--- src/rtl/id_ex_stage.sv ---
// ID/EX pipeline register with load-use hazard detection; 1-cycle capture, combinational stall backpressures IF/ID.
// Optional bubble counter enabled by defining STALL_CNT_EN; otherwise stall_cnt is tied to 0.
module id_ex_stage #(
    parameter int DATA_W = 32
) (
    input  logic              clk,
    input  logic              startin,
    input  logic [1:0]        ID_wb,
    input  logic [1:0]        ID_m,
    input  logic [3:0]        ID_ex,
    input  logic [DATA_W-1:0] id_rd1,
    input  logic [DATA_W-1:0] id_rd2,
    input  logic [DATA_W-1:0] id_imm,
    input  logic [4:0]        id_rs,
    input  logic [4:0]        id_rt,
    input  logic [4:0]        id_rd,
    input  logic              id_valid,
    input  logic              flush,
    output logic [1:0]        EX_wb,
    output logic [1:0]        EX_m,
    output logic [3:0]        EX_ex,
    output logic [DATA_W-1:0] ex_rd1,
    output logic [DATA_W-1:0] ex_rd2,
    output logic [DATA_W-1:0] ex_imm,
    output logic [4:0]        ex_rs,
    output logic [4:0]        ex_rt,
    output logic [4:0]        ex_rd,
    output logic              ex_valid,
    output logic              stall,
    output logic [31:0]       stall_cnt
);

    logic [1:0]        wb_q, wb_d;
    logic [1:0]        m_q, m_d;
    logic [3:0]        ex_q, ex_d;
    logic [DATA_W-1:0] rd1_q, rd1_d;
    logic [DATA_W-1:0] rd2_q, rd2_d;
    logic [DATA_W-1:0] imm_q, imm_d;
    logic [4:0]        rs_q, rs_d;
    logic [4:0]        rt_q, rt_d;
    logic [4:0]        rd_q, rd_d;
    logic              valid_q, valid_d;
    logic              hazard;
    logic              bubble;

    // The rt compare is deliberately conservative: it fires even when the
    // consumer ignores rt, trading an occasional spare bubble for simpler decode.
    assign hazard = m_q[1] & valid_q & id_valid & (rt_q != 5'd0) &
                    ((rt_q == id_rs) | (rt_q == id_rt));
    assign stall  = hazard & ~flush;
    assign bubble = flush | hazard;

    always_comb begin
        wb_d    = ID_wb;
        m_d     = ID_m;
        ex_d    = ID_ex;
        rd1_d   = id_rd1;
        rd2_d   = id_rd2;
        imm_d   = id_imm;
        rs_d    = id_rs;
        rt_d    = id_rt;
        rd_d    = id_rd;
        valid_d = id_valid;
        if (bubble) begin
            wb_d    = '0;
            m_d     = '0;
            ex_d    = '0;
            rd1_d   = '0;
            rd2_d   = '0;
            imm_d   = '0;
            rs_d    = '0;
            rt_d    = '0;
            rd_d    = '0;
            valid_d = 1'b0;
        end
    end

    always_ff @(posedge clk or posedge startin) begin
        if (startin) begin
            wb_q    <= '0;
            m_q     <= '0;
            ex_q    <= '0;
            rd1_q   <= '0;
            rd2_q   <= '0;
            imm_q   <= '0;
            rs_q    <= '0;
            rt_q    <= '0;
            rd_q    <= '0;
            valid_q <= 1'b0;
        end else begin
            wb_q    <= wb_d;
            m_q     <= m_d;
            ex_q    <= ex_d;
            rd1_q   <= rd1_d;
            rd2_q   <= rd2_d;
            imm_q   <= imm_d;
            rs_q    <= rs_d;
            rt_q    <= rt_d;
            rd_q    <= rd_d;
            valid_q <= valid_d;
        end
    end

    assign EX_wb    = wb_q;
    assign EX_m     = m_q;
    assign EX_ex    = ex_q;
    assign ex_rd1   = rd1_q;
    assign ex_rd2   = rd2_q;
    assign ex_imm   = imm_q;
    assign ex_rs    = rs_q;
    assign ex_rt    = rt_q;
    assign ex_rd    = rd_q;
    assign ex_valid = valid_q;

`ifdef STALL_CNT_EN
    logic [31:0] stall_cnt_q, stall_cnt_d;

    // Only load-use bubbles count; flush bubbles are branch cost, not hazard cost.
    always_comb begin
        stall_cnt_d = stall_cnt_q;
        if (stall && (stall_cnt_q != 32'hFFFF_FFFF)) begin
            stall_cnt_d = stall_cnt_q + 32'd1;
        end
    end

    always_ff @(posedge clk or posedge startin) begin
        if (startin) begin
            stall_cnt_q <= '0;
        end else begin
            stall_cnt_q <= stall_cnt_d;
        end
    end

    assign stall_cnt = stall_cnt_q;
`else
    assign stall_cnt = 32'd0;
`endif

endmodule

--- config.mk ---
export PLATFORM = ihp-sg13g2
export DESIGN_NAME = id_ex_stage
export DESIGN_NICKNAME = d
export VERILOG_FILES = /design/src/rtl/id_ex_stage.sv
export SDC_FILE = /design/constraint.sdc
export NUM_CORES = 1
export LEC_CHECK = 0
export ABC_AREA = 1
export BUFFER_PORTS_ARGS = -buffer_cell sg13g2_buf_2
export CAP_MARGIN = 20
export CORE_MARGIN = 25
export CORE_UTILIZATION = 40
export DETAILED_ROUTE_END_ITERATION = 12
export PLACE_DENSITY = 0.84
export SLEW_MARGIN = 40
export SYNTH_ARGS = -nofsm -noshare
export SYNTH_HDL_FRONTEND = slang
export SYNTH_SLANG_ARGS = --single-unit
--- constraint.sdc ---
create_clock -name clk -period 6 [get_ports clk]
set_input_delay 1.2 -clock clk [delete_from_list [all_inputs] [get_ports clk]]
set_output_delay 1.2 -clock clk [all_outputs]
set_load 0.05 [all_outputs]
=== Word-level counts from Yosys, hierarchy flattened ===
Cells that the tools add are included.

* Register bits: 120
* Bits in latches: 0
* Bits in writable memories: 0
* Memory bits (read-only): 0
* Input port bits: 123
* Output and inout bits: 153
* Logic and storage cells: 31
* Memories: 0

* $add $sub $neg: 0
* Multipliers: 0
* Div/mod/pow operators: 0
* Magnitude comparators: 0
* Equality and inequality tests: 2
* Shift operators: 0
* Multiplexer cells: 10
* Bitwise logic cells: 8
* Reduce and logical (&&, ||, !) cells: 1

{| class="wikitable"
|+ Operator list
! cell !! count
|-
| two-way mux 32 bit || 3
|-
| two-way mux 5 bit || 3
|-
| equality test 5 bit || 2
|-
| AND 1 bit || 5
|-
| nonzero test 5 bit || 1
|-
| two-way mux 2 bit || 2
|-
| two-way mux 4 bit || 1
|-
| OR 1 bit || 2
|-
| two-way mux 1 bit || 1
|-
| inverter 1 bit || 1
|}

=== Longest topological paths before layout ===
Gate-level depths: netlist of the first run.

* Depth in word-level cells: 6
* Gate-level depth with buffers: 10
* Gate-level depth less buffers: 8

=== Worst setup path before layout of the first run ===
Ideal clock, no wire load.

* Path type: input-to-output
* Start: input port id_rs[1]
* End: output port stall
* Arrival: 1866 ps
* Setup slack: 2934 ps
* Stages on the path: 7
* Path buffers: 0
* Cells stage by stage: xnor2_1 nand2_1 nor2_1 nand2_1 nand2_1 nand2_2 nor2_1

* Cells in the longest elaborated chain, start to end: 4

{| class="wikitable"
|+ RTL lines
! element !! line !! source
|-
| from (decl) || 14 || <nowiki>input logic [4:0] id_rs,</nowiki>
|-
| equality test 5 bit || 49 || <nowiki>((rt_q == id_rs) | (rt_q == id_rt));</nowiki>
|-
| OR 1 bit || 49 ||
|-
| AND 1 bit || 48 || <nowiki>assign hazard = m_q[1] & valid_q & id_valid & (rt_q != 5'd0) &</nowiki>
|-
| AND 1 bit || 50 || <nowiki>assign stall = hazard & ~flush;</nowiki>
|-
| to (decl) || 29 || <nowiki>output logic stall,</nowiki>
|}

No other way between the ends.

=== Worst setup path in the final report of the first run ===
* Start: input port id_rs[0]
* End: output port stall

Same word-level chain as after synthesis.

==> summary.md, run 1 <==
| Metric | Value |
|---|---|
| Clk buf depth | `3` |
| Setup_tns | `0 ns` |
| Fin. Hold Viols | `0` |
| Share of layout cells above drive strength 1 | `0.4608` |
| Post-CTS setup buffers | `0` |
| Leak | `568.4 nW` |
| Die Height | `189.4 um` |
| First-pass GRT wire length | `30840 um` |
| Nets | `755` |
| CTS Sinks | `120` |
| Max_cap viols | `0` |
| Crit path max fanout | `2` |
| Syn avg cell area | `24.74 sq um` |
| Vias in the first global route | `3443` |
| Failing checks | `fanout limit` |
| Bufs and invs on worst path | `2` |
| Initial antenna violation count | `0` |
| Max-fanout violation count | `1` |
| Status | `finished, violations left` |
| Least-Margin Pin Slew | `0.2491 ns` |
| Clock Latency Late Sink | `0.36 ns` |
| Slew margin rel. | `0.9007` |
| Post-synthesis simple-gate area fraction | `0.1555` |
| Largest net degree at the start of global routing | `17` |
| Num rows | `36` |
| Via count | `3104` |
| Fillers | `908` |
| Final std cells w/o fill | `638` |
| Max incr delay on CP | `0.15 ns` |
| Synth-to-layout area growth | `48.18%` |
| Clock-pin slew on the worst setup and hold paths | `0.02 ns` |
| CTS H-tree depth | `5` |
| Critical Path RT | `4.80 ns` |
| DIE WIDTH | `189.4 um` |
| Clock power share | `0.451` |
| CP most frequent cell | `nand2_1` |
| Detailed placement HPWL | `18150 um` |
| Final core occ | `0.6099` |
| Dpl cells | `581` |
| Well Taps | `0` |
| XOR/XNOR share of the synthesized area | `0.01868` |
| Peak supply drop | `0.001904 V` |
| GR Metal4 Demand/Resource | `0` |
| Sw Share | `0.1834` |
| Crit path kind | `in -> out` |
| Worst clock skew | `0.004959 ns` |
| CTS tree | `built` |
| Die ar. | `35860 sq um` |
| Via density | `4.865` |
| Unrepaired setup endpoints after global routing | `false` |
| Port buffer count | `243` |
| Worst-path cell chain | `buf_2 > xnor2_1 > nand2_1 > nor2_1 > nand2_1 > nand2_1 > nand2_2 > nor2_1 > buf_2` |
| Kind of start point of the critical path | `input pin` |
| Leading area contributor after synthesis | `dfrbpq_1` |
| Final hold slack | `0.5169 ns` |
| DR iter-0 viols | `188` |
| Detailed-route wire length | `22010 um` |
| Mux cell area share after synthesis | `0` |
| Wire per inst | `34.50 um` |
| Psw | `0.4445 mW` |
| Area contributors post-synth | `dfrbpq_1 (76%), nor2b_1 (14%), buf_8 (3.3%), buf_1 (3.0%), xnor2_1 (1.3%)` |
| Cell area after layout | `11510 sq um` |
| # IOs | `276` |
| Final worst slack | `2.919 ns` |
| CTS root buffer | `buf_8` |
| Arrival @ worst endpoint | `1.88 ns` |
| Syn. warnings | `1` |
| Most used routing layer in global routing | `Metal2` |
| Synth unique cells | `15` |
| DR DRC count | `0` |
| Tcrit/Tclk final | `0.5135` |
| Hold Path Class | `reg -> reg` |
| Metal2 Usage GRT | `0.2237` |
| Tmin final | `3.081 ns` |
| Final setup fails | `0` |
| Largest delay share family, worst path | `simple AND/OR/NAND/NOR gates` |
| CP max stage cell | `buf_2` |
| Initial Util | `0.4116` |
| Post-synthesis compound-gate area fraction | `0.001168` |
| Core area | `18880 sq um` |
| P_int | `1.979 mW` |
| Post-CTS Hold Buffers | `0` |
| Gate Count Post-Synth | `314` |
| Place WS | `2.919 ns` |
| RePlAce Congestion | `0.6240` |
| Fmax | `324.6 MHz` |
| P per Cell Area | `210.6 nW/um^2` |
| Register area share after synthesis | `0.7567` |
| Power, Total | `2.424 mW` |
| Comb pwr share | `0.083` |
| Post-DP Area | `9965 sq um` |
| Final Max Slew Viols | `0` |
| Share of total power in sequential cells | `0.466` |
| Share of the synthesized area in the top cell type | `0.7567` |
| GRT overflow | `0` |
| Total global-route track usage | `0.08168` |
| Most instantiated cells after synthesis | `dfrbpq_1 (120), nor2b_1 (120), buf_1 (32)` |
| Metal3 Usage GRT | `0.1152` |
| Post-synthesis cell area | `7769 sq um` |
| Primary FF master, synth | `dfrbpq_1` |
| # diodes | `0` |
| CP Capture Type | `output port` |
| Pre-antenna DRT Iters | `4` |
| Combinational family with the most area after synthesis | `simple AND/OR/NAND/NOR gates` |
| Num CTS Buffers | `49` |
| Post-synthesis register bit count | `120` |
| Resized cells post-CTS | `0` |
| Post-route ant nets | `0` |
registers in the layout, summed over array words and instances, names as in the netlist:
signal    cells
ex_imm       32
ex_rd1       32
ex_rd2       32
ex_rd         5
ex_rs         5
ex_rt         5
EX_ex         4
EX_m          2
EX_wb         2
ex_valid      1
path summary, 6_finish.rpt:
check                                        start                    to  slack [ns]  cells after the start
worst max register to register  ex_rt[0]$_DFF_PP0_  ex_rd2[11]$_DFF_PP0_        4.00                     14
max in group asynchronous                  startin  ex_rd2[30]$_DFF_PP0_        3.74                      7
min in group asynchronous                  startin  ex_rd2[16]$_DFF_PP0_        1.12                      2
worst max-delay path                      id_rs[0]                 stall        2.92                      9
worst min-delay path             EX_m[1]$_DFF_PP0_    ex_rt[4]$_DFF_PP0_        0.52                      5
worst min register to register   EX_m[1]$_DFF_PP0_    ex_rt[4]$_DFF_PP0_        0.52                      5
cell type report:
| type | count | area [sq um] | share of cell area |
|---|---|---|---|
| Sequential cell | 120 | 5879 | 0.5106 |
| Timing Repair Buffer | 281 | 2480 | 0.2154 |
| Clock buffer | 49 | 1504 | 0.1307 |
| Multi-Input combinational cell | 146 | 1363 | 0.1184 |
| Tie cell | 32 | 232.2 | 0.02017 |
| Clock inverter | 8 | 43.55 | 0.003782 |
| Inverter | 2 | 10.89 | 0.0009456 |
metal layers:
layer	vias to the layer above	wire, um
Metal1	1638	-
Metal2	1430	12800
Metal3	36	8963
Metal4	0	248
Metal5	-	0
worst min-delay path, cell delays in order (launching register included):
cell and delay (ns):
dfrbpq_1 0.18, nand3_1 0.04, a21oi_1 0.04, nand2_2 0.04
nand2_2 0.08, nor2b_1 0.06
power by group through the flow:
stage               clock [mW]  sequential, mW  combinational [mW]
floorplan                    0            1.21              0.0675
global placement             0            1.14               0.196
detailed placement           0            1.14               0.200
CTS                       1.10            1.13               0.201
global route              1.15            1.13               0.212
finish                    1.09            1.13               0.201
cells in the final DEF, fill, tap and decap left out:
cell type / synthesis / layout
buf_2: 2 / 243
dfrbpq_1: 120 / 120
buf_16: 0 / 16
inv_1: 2 / 10
a21oi_1: 1 / 1
nand3_1: 1 / 1
nand2_2: 2 / 2
nor3_1: 1 / 1
nor2_1: 5 / 5
xnor2_1: 7 / 7
buf_1: 32 / 38
xor2_1: 3 / 3
buf_8: 11 / 33
nor2b_1: 120 / 120
tielo: 1 / 32
nand2_1: 6 / 6
kinds of logic after synthesis:
group | count (synthesis)
AOI/OAI and AO/OA | 1
xor gates and xnor gates | 10
buffers and inverters | 47
DFF | 120
other | 1
and+or+nand+nor | 135
(Power assumes the default switching activity.)
==> inputs of run 2 (changes only) <==
--- a/config.mk
+++ b/config.mk
@@ -11,7 +11,7 @@
 export CORE_MARGIN = 25
 export CORE_UTILIZATION = 40
 export DETAILED_ROUTE_END_ITERATION = 12
-export PLACE_DENSITY = 0.84
+export PLACE_DENSITY = 0.87
 export SLEW_MARGIN = 40
 export SYNTH_ARGS = -nofsm -noshare
 export SYNTH_HDL_FRONTEND = slang
==> constraint.sdc (replaced) <==
create_clock -name clk -period 2.6 [get_ports clk]
set_input_delay 0.52 -clock clk [delete_from_list [all_inputs] [get_ports clk]]
set_output_delay 0.52 -clock clk [all_outputs]
set_load 0.05 [all_outputs]
==> run 2 against run 1 <==
  * The run still ends with fanout limit unresolved
  * Combinational power increased by 130%
  * Worst hold slack got worse by 0.21 ns
  * Cell area increased by 0.11%
  * Critical path depth decreased by 1
  * Global-route usage increased by 0.15 points
  * Critical path type is now reg -> out
  * Clock power increased by 130%
==> summary.md, run 2 (synthesis results as in run 1) <==
| Metric | Value |
|---|---|
| Pre-antenna DRT Iters | `6` |
| CTS tree | `built` |
| Reg2reg start | `ex_rt[0]$_DFF_PP0_` |
| GRT overflow | `0` |
| Leak | `569.9 nW` |
| Clk buf depth | `3` |
| Detailed-route wire length | `22400 um` |
| Fin. Hold Viols | `0` |
| P per Cell Area | `486.8 nW/um^2` |
| Resized cells post-CTS | `0` |
| Post-CTS Hold Buffers | `0` |
| Startpoint of the worst hold path | `id_rd2[1]` |
| Detailed placement HPWL | `18310 um` |
| Unrepaired setup endpoints after global routing | `false` |
| Num rows | `36` |
| Share of layout cells above drive strength 1 | `0.4648` |
| Crit path kind | `reg -> out` |
| Max-fanout violation count | `1` |
| Metal3 Usage GRT | `0.1155` |
| Status | `finished, violations left` |
| Peak supply drop | `0.003953 V` |
| DIE WIDTH | `189.4 um` |
| Final hold slack | `0.3093 ns` |
| Via count | `3178` |
| # diodes | `0` |
| Post-CTS setup buffers | `0` |
| Tcrit/Tclk final | `0.6797` |
| Metal2 Usage GRT | `0.2292` |
| Max incr delay on CP | `0.22 ns` |
| Initial Util | `0.4116` |
| Initial antenna violation count | `0` |
| Crit path max fanout | `4` |
| Failing checks | `fanout limit` |
| Arrival @ worst endpoint | `1.25 ns` |
| Hold-critical path depth | `2` |
| DR DRC count | `0` |
| Fmax | `565.9 MHz` |
| Via density | `4.973` |
| CTS H-tree depth | `5` |
| # IOs | `276` |
| Core area | `18880 sq um` |
| Hold Path Class | `in -> reg` |
| Hold Path End | `ex_rd2[1]$_DFF_PP0_` |
| CTS Sinks | `120` |
| Endpoint of the worst-slack reg-to-reg timing path | `ex_rd1[11]$_DFF_PP0_` |
| Post-route ant nets | `0` |
| Die Height | `189.4 um` |
| Kind of start point of the critical path | `register` |
| CP max stage cell | `dfrbpq_1` |
| Critical Path RT | `2.08 ns` |
| R2r worst-path depth | `11` |
| GR Metal4 Demand/Resource | `0.001110` |
| First-pass GRT wire length | `31190 um` |
| Die ar. | `35860 sq um` |
| Wire per inst | `35.05 um` |
| Slew margin rel. | `0.9081` |
| Vias in the first global route | `3421` |
| Clock Latency Late Sink | `0.36 ns` |
| Nets | `756` |
| CP Capture Type | `output port` |
| Num CTS Buffers | `49` |
| Final Max Slew Viols | `0` |
| Final setup fails | `0` |
| Synth-to-layout area growth | `48.34%` |
| Tmin final | `1.767 ns` |
| Total global-route track usage | `0.08319` |
| Worst clock skew | `0.006271 ns` |
| Worst-path cell chain | `xnor2_1 > nand2_1 > nor2_1 > nand2_1 > nand2_1 > nand2_2 > nor2_1 > buf_2` |
| Commonest non-fill, non-tap cell in the layout | `buf_2` |
| RePlAce Congestion | `0.6395` |
| Setup_tns | `0 ns` |
| Clock-pin slew on the worst setup and hold paths | `0.02 ns` |
| Max_cap viols | `0` |
| Fillers | `902` |
| CTS root buffer | `buf_8` |
| CP most frequent cell | `nand2_1` |
| DR iter-0 viols | `167` |
| Most used routing layer in global routing | `Metal2` |
| Well Taps | `0` |
| Port buffer count | `243` |
| Least-Margin Pin Slew | `0.2303 ns` |
| FF-to-FF setup slack | `1.13 ns` |
| Largest net degree at the start of global routing | `17` |
| Most frequent cells in the layout | `buf_2 (245), dfrbpq_1 (120), nor2b_1 (120)` |
-- run 2: worst max-delay path by stage --
stage / cells past startpoint / end / startpoint / slack, ns
5_1_grt: 8 / stall / ex_rt[0]$_DFF_PP0_ / 0.74
2_1_floorplan: 1 / EX_ex[0]$_DFF_PP0_ / startin / 0.82
3_3_place_gp: 12 / ex_imm[10]$_DFF_PP0_ / id_rs[1] / 0.86
6_report: 8 / stall / ex_rt[0]$_DFF_PP0_ / 0.83
4_1_cts: 8 / stall / ex_rt[3]$_DFF_PP0_ / 0.81
3_5_place_dp: 12 / ex_rd1[11]$_DFF_PP0_ / id_rs[0] / 0.80
-- run 2: metal layers --
| layer | vias to the layer above | routed length, um | share of wire |
|---|---|---|---|
| Metal2 | 1477 | 13100 | 0.59 |
| Metal5 | - | 7 | 0.00031 |
| Metal4 | 2 | 419 | 0.019 |
| Metal3 | 51 | 8865 | 0.40 |
| Metal1 | 1648 | - | - |
-- run 2: where the power goes --
group | internal, mW | switching (mW)
sequential | 2.59 | 0.0198
clock | 1.83 | 0.708
combinational | 0.150 | 0.314
-- run 2: cell type report --
class | count | area (sq um) | area share
multi-input cells | 146 | 1363 | 0.1182
clock inverters | 8 | 43.55 | 0.003778
inverters | 2 | 12.70 | 0.001102
repair buffers | 282 | 2491 | 0.2162
flip-flops and latches | 120 | 5879 | 0.5101
tie cells | 32 | 232.2 | 0.02015
clock buffers | 49 | 1504 | 0.1305
-- run 2: critical path: cells and delay by family (launching register included) --
| family | cells | cell delay (ns) |
|---|---|---|
| DFF | 1 | 0.22 |
| and+or+nand+nor | 6 | 0.40 |
| buffers and inverters | 1 | 0.16 |
| xor gates and xnor gates | 1 | 0.11 |
-- run 2: stage by stage --
stage | power (mW) | cells | util | setup slack, ns | cell area (sq um)
3_3_place_gp | 3.076 | 582 | 0.5285 | 0.8551 | 9977
3_5_place_dp | 3.088 | 582 | 0.5285 | 0.8032 | 9977
2_1_floorplan | 2.938 | 345 | - | 0.8197 | 7996
4_1_cts | 5.635 | 639 | 0.6105 | 0.8111 | 11530
6_report | 5.611 | 639 | 0.6105 | 0.8328 | 11530
5_1_grt | 5.772 | 639 | 0.6105 | 0.7365 | 11530
==> inputs of run 3 (changes only) <==
==> constraint.sdc (replaced) <==
create_clock -name clk -period 1.4 [get_ports clk]
set_input_delay 0.28 -clock clk [delete_from_list [all_inputs] [get_ports clk]]
set_output_delay 0.28 -clock clk [all_outputs]
set_load 0.05 [all_outputs]
==> run 3 against run 2 <==
  * The flow still finishes with violations (fanout limit)
  * Power grew 87%
  * Non-clock buffer count grew 15
  * Via count down 0.85%
  * Core utilization grew 1.2 points
  * Wire length down 0.15%
  * Largest cell class unchanged
  * Highest routed layer is now Metal4
==> summary.md, run 3 (synthesis results as in run 1) <==
| Metric | Value |
|---|---|
| Vias in the first global route | `3449` |
| CTS H-tree depth | `5` |
| Psw | `1.965 mW` |
| CP max stage cell | `dfrbpq_2` |
| Commonest non-fill, non-tap cell in the layout | `buf_2` |
| Critical Path RT | `1.12 ns` |
| Clock Latency Late Sink | `0.36 ns` |
| Detailed placement HPWL | `18160 um` |
| P per Cell Area | `890.3 nW/um^2` |
| Status | `finished, violations left` |
| RePlAce Congestion | `0.6334` |
| DIE WIDTH | `189.4 um` |
| Port buffer count | `243` |
| Final worst slack | `0.009071 ns` |
| Unrepaired setup endpoints after global routing | `true` |
| Slew margin rel. | `0.9046` |
| Via count | `3151` |
| Setup_tns | `0 ns` |
| Share of layout cells above drive strength 1 | `0.4878` |
| GR Metal4 Demand/Resource | `0` |
| P_int | `8.506 mW` |
| Hold Path Class | `in -> reg` |
| Crit path kind | `reg -> out` |
| Post-route ant nets | `0` |
| DR iter-0 viols | `119` |
| Core area | `18880 sq um` |
| Multi-input gate area | `1384 sq um` |
| Crit path max fanout | `4` |
| Via density | `4.818` |
| Sequential Area | `5886 sq um` |
| Worst-path cell chain | `xnor2_1 > nand2_1 > nor2_1 > nand2_1 > nand2_2 > nand2_2 > nor2_2 > buf_8` |
| Final Max Slew Viols | `0` |
| Sw Share | `0.1876` |
| Fmax | `718.9 MHz` |
| Leak | `561.3 nW` |
| Die ar. | `35860 sq um` |
| CP Capture Type | `output port` |
| Pre-antenna DRT Iters | `4` |
| Max_cap viols | `0` |
| Place WS | `0.05971 ns` |
| Least-Margin Pin Slew | `0.2391 ns` |
| CTS tree | `built` |
| Reg2reg start | `ex_rt[2]$_DFF_PP0_` |
| Power, Total | `10.47 mW` |
| Initial Util | `0.4116` |
| Num rows | `36` |
| Failing checks | `fanout limit` |
| Tmin final | `1.391 ns` |
| Final setup fails | `0` |
| GRT overflow | `0` |
| DR DRC count | `0` |
| CTS root buffer | `buf_8` |
| Most frequent cells in the layout | `buf_2 (252), nor2b_1 (119), dfrbpq_1 (116)` |
| Crit path from | `ex_rt[4]$_DFF_PP0_` |
| Die Height | `189.4 um` |
| Total global-route track usage | `0.08235` |
| Num CTS Buffers | `49` |
| Synth-to-layout area growth | `51.38%` |
| Share of total power in sequential cells | `0.463` |
| Clock power share | `0.452` |
| Max incr delay on CP | `0.21 ns` |
| R2r worst-path depth | `12` |
| Fillers | `892` |
| Wire per inst | `34.19 um` |
| Kind of start point of the critical path | `register` |
| # IOs | `276` |
| Well Taps | `0` |
| Peak supply drop | `0.008939 V` |
| Most used routing layer in global routing | `Metal2` |
| FF-to-FF setup slack | `0.09 ns` |
| Worst clock skew | `0.005416 ns` |
| Max-fanout violation count | `1` |
| Metal3 Usage GRT | `0.1272` |
| Clk buf depth | `3` |
| Arrival @ worst endpoint | `1.11 ns` |
| Clock-pin slew on the worst setup and hold paths | `0.02 ns` |
| CP Capture Point | `stall` |
| Fin. Hold Viols | `0` |
| Metal2 Usage GRT | `0.2114` |
| First-pass GRT wire length | `30970 um` |
| Tcrit/Tclk final | `0.9935` |
| CTS Sinks | `120` |
| Largest net degree at the start of global routing | `17` |
| Detailed-route wire length | `22360 um` |
| Comb pwr share | `0.085` |
| Endpoint of the worst-slack reg-to-reg timing path | `ex_rd1[5]$_DFF_PP0_` |
| # diodes | `0` |
| Initial antenna violation count | `0` |
| Nets | `771` |
==> run 3: power groups by stage <==
stage	clock (mW)	sequential (mW)	combinational, mW
final	4.74	4.85	0.886
after global routing	4.96	4.85	0.932
after CTS	4.78	4.85	0.880
after detailed placement	0	4.88	0.872
after global placement	0	4.87	0.858
after floorplan	0	5.16	0.289
==> run 3: timing repair <==
| item | 4_1_cts | 5_1_grt |
|---|---|---|
| hold buffers | 0 | 0 |
| resized for setup | 7 | 9 |
| setup buffers | 7 | 0 |
| hold endpoints to repair | 0 | 0 |
| pin swaps | 7 | 4 |
| endpoints found under the setup margin | 1 | 40 |
| cloned | 0 | 0 |
==> run 3: per-layer routing <==
metal	vias to the layer above	wire (um)
Metal5	-	0
Metal2	1467	12520
Metal1	1672	-
Metal4	0	45
Metal3	12	9792
==> run 3: worst min path at each step <==
stage                     startpoint                   end  cells past startpoint
final                     id_imm[11]  ex_imm[11]$_DFF_PP0_                      2
after detailed placement  id_imm[27]  ex_imm[27]$_DFF_PP0_                      2
after CTS                    ID_m[0]     EX_m[0]$_DFF_PP0_                      2
after floorplan             ID_ex[0]    EX_ex[0]$_DFF_PP0_                      1
after global placement    id_imm[11]  ex_imm[11]$_DFF_PP0_                      2
after global routing         ID_m[0]     EX_m[0]$_DFF_PP0_                      2
==> run 3: layout make-up <==
type                    instances  area share
tie cells                      32     0.01975
flip-flops and latches        120      0.5005
repair buffers                297      0.2291
clock buffers                  49      0.1279
inverters                       2    0.001388
clock inverters                 8    0.003703
multi-input cells             146      0.1177
==> run 3: per-stage QoR <==
stage | hold slack, ns | area (sq um) | util | cells
after global routing | 0.04073 | 11760 | 0.6230 | 654
after global placement | 0.4328 | 10110 | 0.5357 | 590
after detailed placement | 0.4335 | 10110 | 0.5357 | 590
after CTS | 0.05135 | 11740 | 0.6217 | 654
after floorplan | 0.3689 | 8000 | - | 345
final | 0.06877 | 11760 | 0.6230 | 654
==> run 3: worst max-delay path, delay by kind of cell (launching register included) <==
kind                   cells  cell delay, ns
XOR/XNOR                   1            0.09
buffers and inverters      1            0.10
flip-flops                 1            0.21
AND/OR/NAND/NOR            6            0.36
